<file path="config.mk">
export PLATFORM = asap7
export DESIGN_NAME = raw_mem_check_table
export DESIGN_NICKNAME = d
export VERILOG_FILES = /design/src/rtl/raw_mem_check_table.sv
export SDC_FILE = /design/constraint.sdc
export NUM_CORES = 1
export LEC_CHECK = 0
export ABC_AREA = 1
export BUFFER_PORTS_ARGS = -buffer_cell BUFx2_ASAP7_75t_R
export CAP_MARGIN = 20
export CORE_MARGIN = 1.2
export CORE_UTILIZATION = 41
export CORNER = TC
export DETAILED_ROUTE_END_ITERATION = 10
export PLACE_DENSITY_LB_ADDON = 0.15
export SLEW_MARGIN = 20
export SYNTH_ARGS = -nofsm -noshare
export SYNTH_HDL_FRONTEND = slang
export SYNTH_SLANG_ARGS = --single-unit
</file>
<file path="constraint.sdc">
# times in ps, capacitances in fF
create_clock -name clk -period 965 [get_ports clk]
set_clock_uncertainty 5 [all_clocks]
set_input_delay 96.5 -clock clk [delete_from_list [all_inputs] [get_ports clk]]
set_output_delay 96.5 -clock clk [all_outputs]
set_load 10 [all_outputs]
</file>
<file path="src/rtl/raw_mem_check_table.sv">
// Table of pending-writer counters, one per tag, for read-after-write hazard checks.
// Several issue lanes search the table, and several allocate/retire ports update it, every cycle.
module raw_mem_check_table #(
  parameter int ENTRY_NUM_BITS = 4,
  parameter int ENTRY_NUM      = 1 << ENTRY_NUM_BITS,
  parameter int CNT_W          = 4,
  parameter int NUM_SRCH       = 4,
  parameter int ADD_PORTS      = 2,
  parameter int SUB_PORTS      = 2
) (
  input  logic                                clk,
  input  logic                                rst,
  input  logic                                flush,
  input  logic [NUM_SRCH-1:0]                 srch_vld,
  input  logic [NUM_SRCH*ENTRY_NUM_BITS-1:0]  srch_num,
  output logic [NUM_SRCH-1:0]                 hazard,
  input  logic [ADD_PORTS-1:0]                add_vld,
  input  logic [ADD_PORTS*ENTRY_NUM_BITS-1:0] add_num,
  output logic [ADD_PORTS-1:0]                add_rdy,
  input  logic [SUB_PORTS-1:0]                sub_vld,
  input  logic [SUB_PORTS*ENTRY_NUM_BITS-1:0] sub_num,
  output logic                                any_pending,
  output logic                                err_underflow
);

  localparam int EB        = ENTRY_NUM_BITS;
  localparam int CNT_MAX   = (1 << CNT_W) - 1;
  localparam int RDY_LIMIT = CNT_MAX - ADD_PORTS;

  logic [CNT_W-1:0] cnt     [ENTRY_NUM];
  logic [CNT_W-1:0] cnt_nxt [ENTRY_NUM];
  logic             underflow_nxt;
  logic             pending_nxt;

  always_comb begin
    hazard = '0;
    for (int i = 0; i < NUM_SRCH; i++) begin
      hazard[i] = srch_vld[i] & (cnt[srch_num[i*EB +: EB]] != '0);
    end
  end

  // Headroom for every add port keeps a counter from wrapping even if all ports hit one entry.
  always_comb begin
    add_rdy = '0;
    for (int p = 0; p < ADD_PORTS; p++) begin
      add_rdy[p] = (int'(cnt[add_num[p*EB +: EB]]) <= RDY_LIMIT);
    end
  end

  always_comb begin : update_calc
    logic        [CNT_W+1:0] add_cnt;
    logic        [CNT_W+1:0] sub_cnt;
    logic signed [CNT_W+1:0] sum;
    underflow_nxt = 1'b0;
    pending_nxt   = 1'b0;
    add_cnt       = '0;
    sub_cnt       = '0;
    sum           = '0;
    for (int e = 0; e < ENTRY_NUM; e++) begin
      add_cnt = '0;
      sub_cnt = '0;
      for (int p = 0; p < ADD_PORTS; p++) begin
        if (add_vld[p] && add_rdy[p] && (add_num[p*EB +: EB] == EB'(e))) begin
          add_cnt = add_cnt + (CNT_W+2)'(1);
        end
      end
      for (int q = 0; q < SUB_PORTS; q++) begin
        if (sub_vld[q] && (sub_num[q*EB +: EB] == EB'(e))) begin
          sub_cnt = sub_cnt + (CNT_W+2)'(1);
        end
      end
      sum = $signed({2'b00, cnt[e]} + add_cnt - sub_cnt);
      if (sum < 0) begin
        cnt_nxt[e]    = '0;
        underflow_nxt = 1'b1;
      end else begin
        cnt_nxt[e] = sum[CNT_W-1:0];
      end
      pending_nxt = pending_nxt | (cnt_nxt[e] != '0);
    end
  end

  always_ff @(posedge clk) begin
    if (rst || flush) begin
      for (int e = 0; e < ENTRY_NUM; e++) begin
        cnt[e] <= '0;
      end
      any_pending   <= 1'b0;
      err_underflow <= 1'b0;
    end else begin
      for (int e = 0; e < ENTRY_NUM; e++) begin
        cnt[e] <= cnt_nxt[e];
      end
      any_pending   <= pending_nxt;
      err_underflow <= err_underflow | underflow_nxt;
    end
  end

endmodule

</file>
==> summary.md, run 1 <==
| Metric | Value |
|---|---|
| Status | finished, final reports clean |
| Synth Instances | 1106 |
| Worst hold path class | reg2reg |
| Final setup violation count | 0 |
| Fin. Hold Viols | 0 |
| Period minus WS final | 782.8 ps |
| Tightest Pin Transition | 154.3 ps |
| Post-CTS Resized | 0 |
| CP Class | in2reg |
| Sw Ratio | 0.3555 |
| WP buf/inv | 3 |
| Global route hottest layer | M2 |
| Sink Count | 66 |
| Mapped Area | 118.0 um^2 |
| Clock latency on the worst-skew pair | 66 ps |
| Mean post-synth cell area | 0.1067 um^2 |
| Core region area | 282.9 um^2 |
| M4 usage | 0.01613 |
| Post-DRT Antenna Nets | 0 |
| Vias/cell | 7.125 |
| Top cell type by total area after synthesis | DFFHQNx1 |
| Maximum vdd ir drop | 0.0005593 V |
| Total Wirelength | 3107 um |
| Die height | 19.37 um |
| Ant. Diodes | 0 |
| Cells after DPL | 1251 |
| Max Cap Violations | 0 |
| CTS Buf Count | 9 |
| Root buf cell | BUFx4 |
| Port bufs | 50 |
| Fmax | 1.277 GHz |
| First-pass GRT wire length | 4554 um |
| Psw | 0.07773 mW |
| Cell Pwr Density | 1765 mW/mm^2 |
| Share of cells above drive strength 1 | 0.2077 |
| # Post-CTS Setup Buffers | 0 |
| Main area contributors after synthesis | DFFHQNx1 16%, NOR2x1 13%, AO21x1 8.4%, NAND2x1 8.2%, XOR2x2 6.8% |
| Grt M3 use | 0.2078 |
| Number of cell rows | 62 |
| Synth-to-Final Area Change | 4.928% |
| Startpoint types | input port |
| Crit path max-delay family | simple AND/OR/NAND/NOR gates |
| CTS Hold Bufs | 0 |
| CP endpoint kind | flop |
| I/O pin cnt | 51 |
| Largest net degree at the start of global routing | 32 |
| P_leak | 112.9 nW |
| Vias after detailed routing | 9013 |
| Commonest non-fill, non-tap cell in the layout | NOR2x1 |
| H-Tree Level Count | 3 |
| Syn Nets | 1181 |
| # nets final | 1213 |
| M2 WL | 1309 um |
| Max transition margin | 0.5178 |
| WL M3 | 1523 um |
| Post-synth top area share | 0.1630 |
| #FFs+latches synth | 66 |
| Distinct cell type count after synthesis | 34 |
| Clk pwr share | 0.274 |
| Largest fanout on the critical path | 13 |
| M2 GRT Util | 0.2494 |
| Setup TNS | 0 ps |
| Crit-path most repeated cell | NAND2x1 |
| Fillers | 1606 |
| Unrepaired setup endpoints after global routing | no |
| Vias in the first global route | 7978 |
| Cell with the largest stage delay on the worst path | OAI21x1 |
| Final instance area | 123.9 um^2 |
| Int Pwr | 0.1408 mW |
| Sequential cell area fraction in the yosys report | 0.1630 |
| DP Area | 122.2 um^2 |
| M4 wire len | 234 um |
| Wire per inst | 2.456 um |
| Slew Limit Fails | 0 |
| Arr. time, crit path | 833 ps |
| Pre-antenna DRT Iters | 3 |
| RePlAce Congestion | 0.6178 |
| Commonest non-fill, non-tap cells in the layout | 178 x NOR2x1, 165 x INVx1, 113 x AO21x1, 110 x NAND2x1, 70 x AND3x1 |
| Clock Path Buffers | 2 |
| Share of power burned in registers | 0.388 |
| Total power | 0.2186 mW |
| Die Width | 19.37 um |
| Crit path cell chain | BUFx2 > INVx3 > NAND2x1 > OAI22x1 > OAI21x1 > NAND2x1 > NOR2x1 > OAI21x1 > NOR2x1 > AND2x2 > INVx1 > FAx1 > FAx1 > AND3x1 > OA21x2 > AND4x1 > AND2x2 > AND3x1 > NAND3x1 > AOI21x1 > NAND2x1 > NOR3x1 > AOI21x1 |
| Worst-path clk slew | 22 ps |
| # DRC | 0 |
| Combinational Power Share | 0.338 |
| All-Layer GR Usage | 0.1013 |
| Post-Layout Cell Count | 1265 |
| CTS tree | done |
| Max incr delay on CP | 73 ps |
| Final period utilization | 0.8112 |
| Yosys Warn Count | 1 |
| Worst hold slack | 89.02 ps |
| Post-DP HPWL | 2660 um |
| Iter 0 DRT Violations | 225 |
| Die ar. | 375.1 um^2 |
| Initial Utilization | 0.4172 |
| Total congestion overflow | 0 |
| Worst Path Required | 1015 ps |
Yosys cell counts:
| cell | instances |
|---|---|
| NAND3x1 | 14 |
| AND4x1 | 12 |
| OR5x1 | 2 |
| XOR2x1 | 1 |
| OR3x1 | 30 |
| INVx8 | 1 |
| BUFx4f | 2 |
| XOR2x2 | 50 |
| BUFx6f | 5 |
| NOR2x2 | 5 |
| NOR2x1 | 178 |
| AO21x1 | 113 |
| AND2x4 | 1 |
| DFFHQNx1 | 66 |
| OR4x1 | 1 |
| OAI21x1 | 48 |
| INVx3 | 2 |
| NAND2x2 | 3 |
| XNOR2x2 | 11 |
| AOI22x1 | 2 |
| NOR3x1 | 7 |
| BUFx3 | 1 |
| INVx1 | 166 |
| FAx1 | 32 |
| AND3x1 | 70 |
| INVx2 | 3 |
| BUFx2 | 22 |
| OAI22x1 | 18 |
| OR2x2 | 4 |
| OA21x2 | 29 |
| BUFx12f | 3 |
| AOI21x1 | 35 |
| AND2x2 | 59 |
| NAND2x1 | 110 |
flip-flops by register name, summed over array words and instances (netlist names):
register / flops
cnt: 64
err_underflow: 1
any_pending: 1
routing by layer:
layer / vias up / share of wire
M1: 3531 / -
M2: 5018 / 0.42
M3: 432 / 0.49
M4: 32 / 0.075
M5: 0 / 0.013
M6: 0 / 0
M7: - / 0
power groups by stage:
stage                     sequential (mW)  clock (mW)  combinational [mW]
after floorplan                    0.0877           0              0.0632
after global placement             0.0882           0              0.0736
after detailed placement           0.0882           0              0.0738
after CTS                          0.0848      0.0609              0.0740
after global routing               0.0848      0.0630              0.0774
final                              0.0848      0.0600              0.0739
per-stage QoR:
stage,util,setup slack (ps)
3_3_place_gp,0.4320,130.8
5_1_grt,0.4378,162.7
6_report,0.4378,182.2
3_5_place_dp,0.4320,127.5
2_1_floorplan,-,258.8
4_1_cts,0.4378,191.1
cell families after synthesis:
logic type,after synthesis,synth area share
buffers and inverters,205,0.09461
AOI/OAI and AO/OA,245,0.2155
DFF,66,0.1630
adders and majority gates,32,0.05534
and+or+nand+nor,496,0.3871
xor gates and xnor gates,62,0.08436
tightest hold or removal path: cells and delay by family, from the launching register on:
family           cells  cell delay [ps]
DFF                  1               71
and+or+nand+nor      2               38
path summary, 6_finish.rpt:
path	start	to	slack, ps	cells past startpoint
setup / recovery	add_num[5]	any_pending	182	23
hold / removal	cnt[0][3]	cnt[0][1]	89	2
setup reg to reg	cnt[2][2]	any_pending	239	22
hold reg to reg	cnt[0][3]	cnt[0][1]	89	2
layout make-up:
| cell class | instances | area, um^2 | area share |
|---|---|---|---|
| Inverter | 172 | 7.742 | 0.06251 |
| Multi-Input combinational cell | 835 | 87.63 | 0.7075 |
| Tap cell | 124 | 3.616 | 0.02919 |
| Clock inverter | 1 | 0.07290 | 0.0005886 |
| Timing Repair Buffer | 54 | 3.995 | 0.03225 |
| Sequential cell | 66 | 19.25 | 0.1554 |
| Clock buffer | 13 | 1.560 | 0.01260 |
Note: power is estimated with default switching activity, not from simulation.
==> run 2: changes to the inputs <==
- clock period: 965 -> 821 ps (I/O delays scaled with it)
==> run 2 against run 1 <==
  * Combinational power grew 18%
  * Largest cell class unchanged
  * Via count shrank 0.13%
  * Final area grew 0.53%
  * Cell count grew 0.40%
  * Count of clock-buffer cells in the layout grew 2
  * Critical path depth is the same
  * Critical path type unchanged
  * Total power grew 22%
  * Clock power grew 33%
==> summary.md, run 2 (synthesized netlist as in run 1, its figures left out) <==
| Metric | Value |
|---|---|
| Crit path max-delay family | simple AND/OR/NAND/NOR gates |
| Maximum vdd ir drop | 0.0008034 V |
| Post-place setup slack | 42.51 ps |
| # Post-CTS Setup Buffers | 0 |
| Cells after DPL | 1255 |
| Fillers | 1611 |
| Fmax | 1.376 GHz |
| Largest net degree at the start of global routing | 38 |
| Wire per inst | 2.437 um |
| CTS Buf Count | 9 |
| Ant. Diodes | 0 |
| CP endpoint kind | flop |
| Final setup violation count | 0 |
| Worst hold path class | in2reg |
| Critical Path Stages | 23 |
| CP Class | in2reg |
| Sw Ratio | 0.3443 |
| Max incr delay on CP | 69 ps |
| WL M3 | 1472 um |
| Clk pwr share | 0.299 |
| Port bufs | 50 |
| Worst hold slack | 79.13 ps |
| Worst-path clk slew | 23 ps |
| Die height | 19.37 um |
| Max transition margin | 0.4771 |
| Sink Count | 66 |
| Largest fanout on the critical path | 12 |
| Arr. time, crit path | 779 ps |
| Crit path cell chain | BUFx2 > INVx3 > NAND2x1 > OAI22x1 > OAI21x1 > NAND2x1 > NOR2x1 > OAI21x1 > BUFx3 > NOR2x1 > AND2x2 > INVx1 > FAx1 > FAx1 > AND3x1 > AO21x1 > AND4x1 > AND4x1 > NAND3x1 > AOI21x1 > NAND2x1 > NOR3x1 > AOI21x1 |
| Total congestion overflow | 0 |
| Root buf cell | BUFx4 |
| R2R setup slack | 140 ps |
| Vias/cell | 7.087 |
| # nets final | 1217 |
| Vias in the first global route | 8084 |
| Vias after detailed routing | 9001 |
| Status | finished, final reports clean |
| Die ar. | 375.1 um^2 |
| Largest Register | cnt |
| Tightest Pin Transition | 167.3 ps |
| Max Cap Violations | 0 |
| Post-DRT Antenna Nets | 0 |
| Pre-antenna DRT Iters | 4 |
| Iter 0 DRT Violations | 86 |
| Clock Path Buffers | 2 |
| First-pass GRT wire length | 4544 um |
| Fin. Hold Viols | 0 |
| Largest regs | cnt x64, any_pending x1, err_underflow x1 |
| Share of cells above drive strength 1 | 0.2112 |
| H-Tree Level Count | 3 |
| Post-Layout Cell Count | 1270 |
| Initial Utilization | 0.4172 |
| Final core occ | 0.4401 |
| Synth-to-Final Area Change | 5.484% |
| Cell with the largest stage delay on the worst path | FAx1 |
| All-Layer GR Usage | 0.1014 |
| Commonest non-fill, non-tap cell in the layout | NOR2x1 |
| Setup TNS | 0 ps |
| P_leak | 113.7 nW |
| RePlAce Congestion | 0.6087 |
| WP buf/inv | 4 |
| CTS Hold Bufs | 0 |
| Hold Path Stages | 3 |
| Slew Limit Fails | 0 |
| Final period utilization | 0.8855 |
| Largest register FFs | 64 |
| Number of cell rows | 62 |
| Post-route setup slack | 94.02 ps |
| CTS tree | done |
| Combinational Power Share | 0.328 |
| Worst Path Required | 873 ps |
| Crit-path most repeated cell | NAND2x1 |
| Period minus WS final | 727.0 ps |
| Unrepaired setup endpoints after global routing | no |
| I/O pin cnt | 51 |
| Int Pwr | 0.1747 mW |
| Total Wirelength | 3095 um |
| Startpoint types | input port |
| Psw | 0.09176 mW |
| # DRC | 0 |
| Commonest non-fill, non-tap cells in the layout | 178 x NOR2x1, 165 x INVx1, 113 x AO21x1, 110 x NAND2x1, 70 x AND3x1 |
| Core region area | 282.9 um^2 |
| Post-CTS Resized | 0 |
| M4 wire len | 268 um |
| Post-DP HPWL | 2645 um |
| Clock latency on the worst-skew pair | 66 ps |
| Die Width | 19.37 um |
| Cell Pwr Density | 2141 mW/mm^2 |
| M2 WL | 1305 um |
| Depth of the most critical reg-to-reg path | 22 |
| Share of power burned in registers | 0.374 |
## run 2: worst register-to-register path, stage delays in order (launching register included)
cell	delay (ps)
DFFHQNx1	80
NOR2x1	23
OAI21x1	12
AOI21x1	18
NOR2x1	19
NAND2x1	21
NAND2x1	14
OAI21x1	35
BUFx3	43
NOR2x1	26
AND2x2	27
INVx1	13
FAx1	69
FAx1	58
AND3x1	41
AO21x1	28
AND4x1	36
AND4x1	38
NAND3x1	15
AOI21x1	15
NAND2x1	12
NOR3x1	16
AOI21x1	10
## run 2: power groups by stage
stage / registers, mW / logic, mW / clock network [mW]
floorplan: 0.103 / 0.0743 / 0
global placement: 0.104 / 0.0873 / 0
detailed placement: 0.104 / 0.0874 / 0
CTS: 0.0996 / 0.0876 / 0.0799
global route: 0.0996 / 0.0915 / 0.0840
finish: 0.0996 / 0.0874 / 0.0796
## run 2: worst paths after layout
| kind | startpoint | to |
|---|---|---|
| hold reg to reg | cnt[13][3] | cnt[13][1] |
| setup reg to reg | cnt[2][2] | any_pending |
| hold / removal | flush | cnt[0][1] |
| setup / recovery | add_num[5] | any_pending |
## run 2: cell type report
| cell class | count | area (um^2) | area share |
|---|---|---|---|
| multi-input cells | 835 | 87.63 | 0.7037 |
| well taps | 124 | 3.616 | 0.02904 |
| clock buffers | 15 | 1.939 | 0.01557 |
| repair buffers | 58 | 4.345 | 0.03489 |
| flip-flops and latches | 66 | 19.25 | 0.1546 |
| inverters | 172 | 7.742 | 0.06218 |
## run 2: per-stage QoR
| step | power [mW] | instance area, um^2 |
|---|---|---|
| floorplan | 0.1773 | 118.0 |
| global placement | 0.1909 | 122.6 |
| detailed placement | 0.1910 | 122.6 |
| CTS | 0.2671 | 124.5 |
| global route | 0.2751 | 124.5 |
| finish | 0.2666 | 124.5 |
## run 2: layer usage
layer	share of wire	global-route usage
M2	0.42	0.2512
M3	0.48	0.1997
M4	0.087	0.02319
M5	0.016	0.01826
M6	0	0
M7	0	0
==> run 3: changes to the inputs <==
- CORE_ASPECT_RATIO: not set -> 0.7
==> run 3 against run 2 <==
  * Sequential share of layout area up 0.13 points
  * Clock power fell by 13%
  * Via count grew 3.0%
  * Total power shrank 3.8%
  * Sequential power barely moved
  * Critical path depth grew 1
  * Count of clock-buffer cells in the layout unchanged
  * Fmax decreased by 2.4%
  * Routed wire length rose by 3.4%
  * Combinational power about the same
  * Die area up 0.35%
==> summary.md, run 3 (synthesized netlist as in run 1, its figures left out) <==
| Metric | Value |
|---|---|
| CTS tree | done |
| Largest net degree at the start of global routing | 39 |
| Largest Register | cnt |
| Total Wirelength | 3199 um |
| Max Cap Violations | 0 |
| Vias/cell | 7.425 |
| Clk pwr share | 0.271 |
| # Post-CTS Setup Buffers | 0 |
| Final period utilization | 0.9077 |
| Psw | 0.09222 mW |
| Worst Path Required | 875 ps |
| DP Area | 121.8 um^2 |
| Share of power burned in registers | 0.389 |
| Number of cell rows | 52 |
| Startpoint types | input port |
| # nets final | 1215 |
| P_leak | 113.0 nW |
| Worst-path clk slew | 23 ps |
| WP buf/inv | 4 |
| Unrepaired setup endpoints after global routing | no |
| Die Width | 22.68 um |
| Depth of the most critical reg-to-reg path | 22 |
| Hold Path Stages | 3 |
| R2R setup slack | 116 ps |
| Die height | 16.60 um |
| Post-DP HPWL | 2716 um |
| Maximum vdd ir drop | 0.0006671 V |
| Worst hold slack | 87.30 ps |
| Worst hold path class | in2reg |
| Fmax | 1.342 GHz |
| Max incr delay on CP | 66 ps |
| Largest fanout on the critical path | 17 |
| RePlAce Congestion | 0.5870 |
| Cell with the largest stage delay on the worst path | INVx2 |
| # DRC | 0 |
| Final setup violation count | 0 |
| Register Area | 19.25 um^2 |
| Largest regs | cnt x64, any_pending x1, err_underflow x1 |
| Iter 0 DRT Violations | 175 |
| Wire per inst | 2.561 um |
| Root buf cell | BUFx4 |
| First-pass GRT wire length | 4654 um |
| H-Tree Level Count | 3 |
| Slew Limit Fails | 0 |
| I/O pin cnt | 51 |
| Pre-antenna DRT Iters | 5 |
| CP Class | in2reg |
| Fillers | 1609 |
| Crit path cell chain | BUFx2 > INVx2 > NAND2x2 > OAI22x1 > OAI21x1 > NAND2x1 > NOR2x1 > OAI21x1 > BUFx3 > NOR2x1 > AND2x2 > INVx1 > FAx1 > FAx1 > AND3x1 > AO21x1 > AND4x1 > AND2x2 > AND3x1 > NAND3x1 > AOI21x1 > NAND2x1 > NOR3x1 > AOI21x1 |
| Status | finished, final reports clean |
| Vias in the first global route | 8041 |
| Total congestion overflow | 0 |
| Multi-input logic area | 87.63 um^2 |
| Sw Ratio | 0.3597 |
| Combinational Power Share | 0.340 |
| Arr. time, crit path | 799 ps |
| Crit path max-delay family | simple AND/OR/NAND/NOR gates |
| Die ar. | 376.4 um^2 |
| CP endpoint kind | flop |
| Core region area | 283.6 um^2 |
| Tightest Pin Transition | 186.0 ps |
| Setup TNS | 0 ps |
| All-Layer GR Usage | 0.1021 |
| Period minus WS final | 745.2 ps |
| CTS Hold Bufs | 0 |
| Initial Utilization | 0.4163 |
| Final instance area | 123.5 um^2 |
| Max transition margin | 0.4186 |
| Synth-to-Final Area Change | 4.594% |
| Commonest non-fill, non-tap cells in the layout | 178 x NOR2x1, 165 x INVx1, 113 x AO21x1, 110 x NAND2x1, 70 x AND3x1 |
| Port bufs | 50 |
| Int Pwr | 0.1641 mW |
| Commonest non-fill, non-tap cell in the layout | NOR2x1 |
| Post-CTS Resized | 0 |
| Critical Path Stages | 24 |
| CTS Buf Count | 9 |
| Cell Pwr Density | 2077 mW/mm^2 |
| Fin. Hold Viols | 0 |
| Vias after detailed routing | 9274 |
| Sink Count | 66 |
| Clock Path Buffers | 2 |
| Post-DRT Antenna Nets | 0 |
| Ant. Diodes | 0 |
| Largest register FFs | 64 |
| Clock latency on the worst-skew pair | 66 ps |
| Share of cells above drive strength 1 | 0.2105 |
==> run 3: cell types whose count changed in the layout (fill, tap and decap cells not counted), sizes merged <==
| cell | previous run | this run |
|---|---|---|
| INV | 172 | 173 |
| BUF | 73 | 71 |
==> run 3: final timing paths <==
path / from / endpoint
setup reg to reg: cnt[4][2] / any_pending
hold / removal: flush / cnt[8][0]
setup / recovery: add_num[4] / any_pending
hold reg to reg: cnt[8][3] / cnt[8][3]
==> run 3: layer usage <==
layer | track usage | up-vias | routed length (um)
M7 | 0 | - | 0
M6 | 0 | 0 | 0
M5 | 0.01410 | 2 | 45
M4 | 0.03678 | 48 | 383
M3 | 0.1660 | 543 | 1280
M2 | 0.2849 | 5144 | 1489
M1 | - | 3537 | -
==> run 3: power groups by stage <==
stage	clock, mW	combinational (mW)	sequential, mW
finish	0.0695	0.0873	0.0997
detailed placement	0	0.0869	0.104
CTS	0.0700	0.0872	0.0996
global placement	0	0.0868	0.104
floorplan	0	0.0743	0.103
global route	0.0733	0.0912	0.0997
==> run 3: tightest hold or removal path: cells and delay by family <==
| kind | cells | cell delay [ps] |
|---|---|---|
| buffers and inverters | 1 | 13 |
| and+or+nand+nor | 2 | 74 |
==> run 3: per-stage QoR <==
stage          instances  worst slack (ps)  utilization  total power [mW]
5_1_grt             1249             45.11       0.4354            0.2643
3_3_place_gp        1233             21.07       0.4296            0.1905
2_1_floorplan       1106             129.2            -            0.1773
3_5_place_dp        1233             11.14       0.4296            0.1905
6_report            1249             75.77       0.4354            0.2564
4_1_cts             1249             79.72       0.4354            0.2568
==> run 3: final cells by class <==
cell class,instances,area share
Clock buffer,15,0.01275
Clock inverter,1,0.0005905
Inverter,172,0.06271
Multi-Input combinational cell,835,0.7097
Sequential cell,66,0.1559
Tap cell,104,0.02456
Timing Repair Buffer,56,0.03377
